==> src/rtl/traffic_phase_scheduler.sv <==
// rtl/traffic_phase_scheduler.sv - demand-driven round-robin phase scheduler for a four-way intersection
// Emergency preemption is built only when EMERGENCY_PREEMPT_EN is defined.
module traffic_phase_scheduler #(
    parameter int GREEN_MIN = 4,
    parameter int GREEN_MAX = 10,
    parameter int YELLOW_T  = 2,
    parameter int ALLRED_T  = 1,
    parameter int TW        = 8
) (
    input  logic       clk,
    input  logic       rst,
    input  logic [3:0] req,
    input  logic       emg_req,
    input  logic [1:0] emg_dir,
    output logic [1:0] n_lights,
    output logic [1:0] e_lights,
    output logic [1:0] s_lights,
    output logic [1:0] w_lights,
    output logic [1:0] grant_dir,
    output logic [1:0] phase
);
    typedef enum logic [1:0] {
        S_IDLE   = 2'b00,
        S_GREEN  = 2'b01,
        S_YELLOW = 2'b10,
        S_ALLRED = 2'b11
    } state_t;

    localparam logic [TW-1:0] GMIN_LAST = TW'(GREEN_MIN - 1);
    localparam logic [TW-1:0] GMAX_LAST = TW'(GREEN_MAX - 1);
    localparam logic [TW-1:0] YEL_LAST  = TW'(YELLOW_T - 1);
    localparam logic [TW-1:0] AR_LAST   = TW'(ALLRED_T - 1);
    localparam logic [1:0]    LT_YELLOW = 2'b01;
    localparam logic [1:0]    LT_GREEN  = 2'b10;

    state_t        state_q, state_d;
    logic [TW-1:0] timer_q, timer_d, timer_inc;
    logic [1:0]    ptr_q, ptr_d;
    logic [1:0]    grant_q, grant_d;
    logic [7:0]    lights_q, lights_d;
    logic [1:0]    rr_win, pick_dir;
    logic          pick_valid, other_dem, own_req, emg_hold, emg_cut;

    // First set bit scanning upward from p+1; p itself is checked last.
    function automatic logic [1:0] rr_pick(input logic [3:0] r, input logic [1:0] p);
        logic [1:0] w;
        logic [1:0] idx;
        w = p;
        for (int k = 4; k >= 1; k--) begin
            idx = p + 2'(k);
            if (r[idx]) w = idx;
        end
        return w;
    endfunction

    assign rr_win    = rr_pick(req, ptr_q);
    assign other_dem = |(req & ~(4'b0001 << grant_q));
    assign own_req   = req[grant_q];
    assign timer_inc = (timer_q == {TW{1'b1}}) ? timer_q : timer_q + 1'b1;

`ifdef EMERGENCY_PREEMPT_EN
    always_comb begin
        pick_valid = |req | emg_req;
        pick_dir   = emg_req ? emg_dir : rr_win;
        emg_hold   = emg_req && (emg_dir == grant_q);
        emg_cut    = emg_req && (emg_dir != grant_q);
    end
`else
    logic unused_emg;
    assign unused_emg = ^{emg_req, emg_dir};
    always_comb begin
        pick_valid = |req;
        pick_dir   = rr_win;
        emg_hold   = 1'b0;
        emg_cut    = 1'b0;
    end
`endif

    always_comb begin
        state_d = state_q;
        timer_d = timer_q;
        ptr_d   = ptr_q;
        grant_d = grant_q;
        case (state_q)
            S_IDLE: begin
                if (pick_valid) begin
                    state_d = S_GREEN;
                    grant_d = pick_dir;
                    ptr_d   = pick_dir;
                    timer_d = '0;
                end
            end
            S_GREEN: begin
                timer_d = timer_inc;
                // timer_q counts completed green cycles minus one.
                if (emg_cut || (!emg_hold && other_dem &&
                    ((!own_req && timer_q >= GMIN_LAST) || timer_q >= GMAX_LAST))) begin
                    state_d = S_YELLOW;
                    timer_d = '0;
                end
            end
            S_YELLOW: begin
                timer_d = timer_inc;
                if (timer_q == YEL_LAST) begin
                    state_d = S_ALLRED;
                    timer_d = '0;
                end
            end
            default: begin
                timer_d = timer_inc;
                if (timer_q == AR_LAST) begin
                    timer_d = '0;
                    if (pick_valid) begin
                        state_d = S_GREEN;
                        grant_d = pick_dir;
                        ptr_d   = pick_dir;
                    end else begin
                        state_d = S_IDLE;
                    end
                end
            end
        endcase

        lights_d = '0;
        if (state_d == S_GREEN)  lights_d[{grant_d, 1'b0} +: 2] = LT_GREEN;
        if (state_d == S_YELLOW) lights_d[{grant_d, 1'b0} +: 2] = LT_YELLOW;
    end

    always_ff @(posedge clk or negedge rst) begin
        if (!rst) begin
            state_q  <= S_IDLE;
            timer_q  <= '0;
            ptr_q    <= 2'd3;
            grant_q  <= 2'd0;
            lights_q <= '0;
        end else begin
            state_q  <= state_d;
            timer_q  <= timer_d;
            ptr_q    <= ptr_d;
            grant_q  <= grant_d;
            lights_q <= lights_d;
        end
    end

    assign n_lights  = lights_q[1:0];
    assign e_lights  = lights_q[3:2];
    assign s_lights  = lights_q[5:4];
    assign w_lights  = lights_q[7:6];
    assign grant_dir = grant_q;
    assign phase     = state_q;
endmodule
==> config.mk <==
export PLATFORM = ihp-sg13g2
export DESIGN_NAME = traffic_phase_scheduler
export DESIGN_NICKNAME = d
export VERILOG_FILES = /design/src/rtl/traffic_phase_scheduler.sv
export SDC_FILE = /design/constraint.sdc
export NUM_CORES = 1
export LEC_CHECK = 0
export BUFFER_PORTS_ARGS = -buffer_cell sg13g2_buf_2
export CAP_MARGIN = 20
export CORE_AREA = 25 25 88 91
export CTS_CLUSTER_SIZE = 4
export DETAILED_ROUTE_END_ITERATION = 8
export DIE_AREA = 0 0 113 116
export GPL_TIMING_DRIVEN = 0
export PLACE_DENSITY = 0.84
export SLEW_MARGIN = 10
export SYNTH_ARGS = -nofsm -noshare
export SYNTH_HDL_FRONTEND = slang
export SYNTH_SLANG_ARGS = --single-unit
==> constraint.sdc <==
create_clock -name clk -period 3.9 [get_ports clk]
set_input_delay 0.975 -clock clk [delete_from_list [all_inputs] [get_ports clk]]
set_output_delay 0.975 -clock clk [all_outputs]
set_load 0.02 [all_outputs]
==> metrics.txt, run 1 <==
status=completed; ant diodes=0; Skew-Pair Late Insertion Delay=around 0.20 ns; Cell Count Post-Placement=approximately 170; Die Ht=116 um; via/cell ratio=6.51; commonest non-fill, non-tap cells in the layout=24 x buf_2, 22 x dfrbpq_1, 20 x nor2_1; WL final=4010 um; Vias=around 1100; DR DRC count=0; Mapped Nets=155; Total Routing Usage GR=around 4.6%; tapcells inserted=0; IO Port Bufs=15; synth unique cells=30; max_cap viols=0; # setup viols final=0; syn avg cell area=about 16 um^2; Max stage delay cell, worst path=a221oi_1; Placement Rows=17; CP Max Fanout=8; CP most frequent cell=o21ai_1; final hold viol count=0; Post-DP HPWL=3170 um; maximum clock rate=448 MHz; First DRT Iteration DRCs=roughly 110; Syn Inst Count=between 100 and 150; Routed Antenna Nets=0; LEAKAGE=around 100 nW; DR WL/cell=between 20 and 25 um; Synth Cell Area=2290 um^2; cts-stage hold buffer count=0; Final nets=about 180; clock skew=roughly 0.011 ns; pin count of the biggest net entering global routing=9; post-route clock period utilization=a little under three fifths; Reg clk slew, reported paths=around 0.06 ns; maximum VDD drop=approximately 1.4 mV; DR pass1 iterations=4; crit end category=flop; final RePlAce weighted congestion=0.484; Slew HR=between 80% and 90%; first-pass GRT wire length=6710 um; Initial Utilization=between 50% and 60%; fraction of layout cells with a size suffix above 1=about 18%; commonest non-fill, non-tap cell in the layout=buf_2; top_reg_cell synth=dfrbpq_1; Yosys Warn Count=1; Setup CP Type=in2reg; PD cells=~340 nW/um^2; CP Data Arrival Time=approximately 2.3 ns; initial antenna violation count=0; # Post-CTS Setup Buffers=0; Max Slew Vio Count=0; area grow syn2layout=10.3%; die area=~13000 um^2; vias in the first global route=~1100; CTS resizes=0; max-fanout violation count=0; post-route insts no fill=174; Worst path max stage delay=approximately 0.31 ns; post-synthesis sequential area ratio=a little under half; worst min path class=reg2reg; root buffer cell=buf_2; Fin Setup TNS=0 ns; min Tclk post-route=between 2 and 2.5 ns; CTS Buffer Depth=2; CTS sink cnt=22; H-tree Lvls=2; core area=between 4000 and 5000 um^2; CTS tree=done; Worst setup SP type=primary input; Num CTS Buffers=5; I/O pins=21; Critical Path, Cell by Cell=buf_2, buf_1, nand2b_1, o21ai_1, a221oi_1, a21oi_1, nor3_2, o21ai_1; grt ovf=0; Die Width=approximately 110 um; RSZ-0062 raised after global routing=false; worst-margin pin slew=just under 0.4 ns; Yosys reg bits=22; Req. time, crit path=slightly below 4 ns
[worst paths after layout]
check,start,endpoint,slack (ns),cells past startpoint
worst max-delay path,req[1],timer_q[1],1.67,8
worst min-delay path,timer_q[0],timer_q[0],0.35,3
worst max register to register,grant_dir[1],timer_q[1],2.43,5
worst min register to register,timer_q[0],timer_q[0],0.35,3
max in group asynchronous,rst,lights_q[2],2.67,2
min in group asynchronous,rst,lights_q[3],1.15,2
[cells by family after synthesis]
kind of cell	count (synthesis)	share of synthesized area, %
DFF	22	47.0
xor gates and xnor gates	1	0.633
buffers and inverters	14	4.43
AOI/OAI and AO/OA	25	10.6
muxes	5	5.86
and+or+nand+nor	79	31.4
[per-layer routing]
layer	GRT usage [%]	vias up	routed length (um)
Metal1	-	579	-
Metal2	12.4	519	2180
Metal3	6.58	34	1660
Metal4	0	0	174
Metal5	0	-	0
[Yosys cell counts (4+ instances only)]
library cell,count,share of area [%]
nor2b_1,5,2.0
inv_1,8,1.9
and2_1,4,1.6
o21ai_1,9,3.6
dfrbpq_1,22,47
buf_2,4,1.6
nor3_1,8,3.2
a21oi_1,11,4.4
nand2_1,11,3.5
nand2b_1,8,3.2
nand3_1,11,4.4
nor2_1,20,6.3
[state kept, by name (all words and copies together), names as in the netlist]
signal / flops
lights_q: 8
timer_q: 8
grant_dir: 2
phase: 2
ptr_q: 2
[stage by stage]
stage                     instance area (um^2)  utilization, %  worst slack (ns)  power, mW  hold slack, ns
after floorplan                           2290               -              1.89      0.706           0.305
after global placement                    2430            60.5              1.70      0.785           0.328
after detailed placement                  2470            61.6              1.47      0.803           0.332
after CTS                                 2530            63.0              1.68      0.875           0.353
after global routing                      2530            63.0              1.59      0.929           0.375
final                                     2530            63.0              1.67      0.869           0.352
[critical path: cells and delay by family]
family	cells	cell delay [ns]
compound gates	4	0.73
buf+inv	2	0.22
simple gates	2	0.38
[report_power, final]
part           internal (mW)  switching [mW]  total, mW
clock network         0.0271          0.0455     0.0727
registers              0.417          0.0429      0.459
logic                  0.153           0.184      0.337
[cell type report]
| type | count | area [um^2] |
|---|---|---|
| timing repair buffer | 21 | 180 |
| sequential | 22 | 1080 |
| clock inverter | 2 | 10.9 |
| clock buffer | 5 | 45.4 |
| inverter | 8 | 43.5 |
| multi-input combinational | 110 | 1110 |
| fill | 208 | 1480 |
| buffer | 6 | 58.1 |
Note: power is estimated with default switching activity, not from simulation.
==> run 2: changes to the inputs <==
- CORE_AREA: 25 25 88 91 -> not set
- CORE_ASPECT_RATIO: not set -> 0.9
- CORE_MARGIN: not set -> 25
- CORE_UTILIZATION: not set -> 51
- DIE_AREA: 0 0 113 116 -> not set
- PLACE_DENSITY: 0.84 -> 0.77
- clock period: 3.9 -> 2 ns (I/O delays scaled with it)
==> run 2 against run 1 <==
Against the previous run:
- final cell count grew 0.57%
- total power grew 100%
- clock power grew to 2.6 times the previous value
- wire length shrank 5.4%
- design area grew 1.4%
- critical path depth is the same
- via count shrank 2.3%
- non-clock buffer count grew 1
- die area grew 4.6%
- critical endpoint unchanged
- highest routed layer unchanged
==> metrics.txt, run 2 (synthesized netlist as in run 1, its figures left out) <==
tapcells inserted=0 (unchanged); CTS resizes=0 (unchanged); cts-stage hold buffer count=0 (unchanged); Placement Rows=16 (-1); first-pass GRT wire length=6220 um (-7.3%); terminus of the critical flop-to-flop path=lights_q[2]; pre-CTS setup slack=0.132 ns (-1.34 ns); pin count of the biggest net entering global routing=9 (unchanged); clock skew=0.00511 ns (-0.00633 ns); DR pass1 iterations=4 (unchanged); Largest regs=lights_q: 8 flops, timer_q: 8 flops; die area=13700 um^2 (+4.6%); LEAKAGE=115 nW (+9.9%); initial antenna violation count=0 (unchanged); FF-to-FF setup slack=0.55 ns (-1.88 ns); via/cell ratio=6.32 (-2.9%); Final nets=184 (+0.55%); fraction of layout cells with a size suffix above 1=17.7% (-0.10 points); Die Ht=114 um (-2.1%); CTS tree=done; First DRT Iteration DRCs=67 (-40%); crit end category=flop; RSZ-0062 raised after global routing=false; fin worst setup slack=0.330 ns (-1.34 ns); Num CTS Buffers=5 (unchanged); Skew-Pair Late Insertion Delay=0.19 ns (about the same); Metal3 wire len=1800 um (+8.3%); maximum clock rate=599 MHz; max_cap viols=0 (unchanged); Hold Path Depth=2 (-1); CP Data Arrival Time=1.73 ns (-0.57 ns); Metal4 WL=199 um (+14%); maximum VDD drop=2.87 mV (+110%); Reg clk slew, reported paths=0.04 ns (-0.02 ns); Worst path max stage delay=0.26 ns (-0.05 ns); CP Max Fanout=8 (unchanged); Metal2 Wirelength=1800 um (-17%); Initial Utilization=54.1% (-3.1 points); hold_sp=timer_q[2]; Vias=1106 (-2.3%); DR DRC count=0 (unchanged); CP most frequent cell=o21ai_1; min Tclk post-route=between 1.5 and 2 ns; root buffer cell=buf_4; WL final=3800 um (-5.4%); post-route insts no fill=175 (+0.57%); vias in the first global route=1057 (-1.6%); area grow syn2layout=11.8%; # Post-CTS Setup Buffers=0 (unchanged); Routed Antenna Nets=0 (unchanged); max-fanout violation count=0 (unchanged); CTS sink cnt=22 (unchanged); status=completed; Cell Count Post-Placement=168 (+0.60%); DR WL/cell=21.7 um (-5.9%); Fin Setup TNS=0 ns (unchanged); PD cells=677 nW/um^2 (+97%); commonest non-fill, non-tap cells in the layout=22 x dfrbpq_1, 20 x nor2_1, 19 x buf_2; Post-DP HPWL=3000 um (-5.3%); core area=4240 um^2 (+5.7%); CTS Buffer Depth=2 (unchanged); Post-Route Utilization=60.4% (-2.6 points); Worst setup SP type=primary input; Setup CP Type=in2reg; Total Routing Usage GR=4.13% (-0.47 points); worst reg2reg path depth=8 (+3); final hold viol count=0 (unchanged); grt ovf=0 (unchanged); commonest non-fill, non-tap cell in the layout=dfrbpq_1; Critical Path, Cell by Cell=buf_2, buf_1, nand2b_1, o21ai_1, a221oi_1, a21oi_1, nor3_2, o21ai_1; Hold EP=timer_q[2]; worst min path class=reg2reg; worst-margin pin slew=0.335 ns (-0.0559 ns); H-tree Lvls=2 (unchanged); ant diodes=0 (unchanged); Req. time, crit path=2.06 ns (-1.91 ns); # setup viols final=0 (unchanged); Reg-to-Reg Start=timer_q[0]; I/O pins=21 (unchanged); Slew HR=86.6% (+2.2 points); hold slack=0.348 ns (-0.00399 ns); post-route clock period utilization=83.5%; Max stage delay cell, worst path=a221oi_1; Die Width=121 um (+6.8%); Max Slew Vio Count=0 (unchanged); IO Port Bufs=15 (unchanged); final RePlAce weighted congestion=0.507 (+4.6%)
## run 2: cell types whose count changed in the layout (fill, tap and decap cells not counted), sizes merged
| cell | previous run | this run |
|---|---|---|
| buf | 32 | 33 |
## run 2: how the worst max path moves through the flow
stage / startpoint / endpoint
after floorplan: req[1] / timer_q[1]
after global placement: req[1] / timer_q[1]
after detailed placement: req[1] / timer_q[1]
after CTS: req[1] / timer_q[1]
after global routing: req[1] / timer_q[1]
final: req[1] / timer_q[1]
## run 2: metrics by stage
stage                     power (mW)  cell area [um^2]
after floorplan                 1.38              2290
after detailed placement        1.55              2480
after global routing            1.85              2560
after global placement          1.53              2430
after CTS                       1.75              2560
final                           1.73              2560
## run 2: worst max-delay path: cells and delay by family
family | cells | cell delay (ns)
AND/OR/NAND/NOR | 2 | 0.36
AO/OA/AOI/OAI | 4 | 0.64
buffers and inverters | 2 | 0.22
## run 2: layer usage
metal,part of all wire [%],track usage [%]
Metal2,47,9.90
Metal3,47,6.86
Metal4,5.2,0.140
Metal5,0,0
## run 2: report_power, final
group          switching (mW)  internal, mW  total, mW
Combinational           0.350         0.299      0.649
Clock                  0.0927        0.0950      0.188
Sequential             0.0818         0.816      0.897
Total                   0.525          1.21       1.73
## run 2: area by class of cell
cell class                 instances  area [um^2]
inverter                           8         43.5
buffer                             6         58.1
clock inverter                     2         10.9
timing repair buffer              22          187
multi-input combinational        110         1110
fill                             235         1680
clock buffer                       5         72.6
sequential                        22         1080
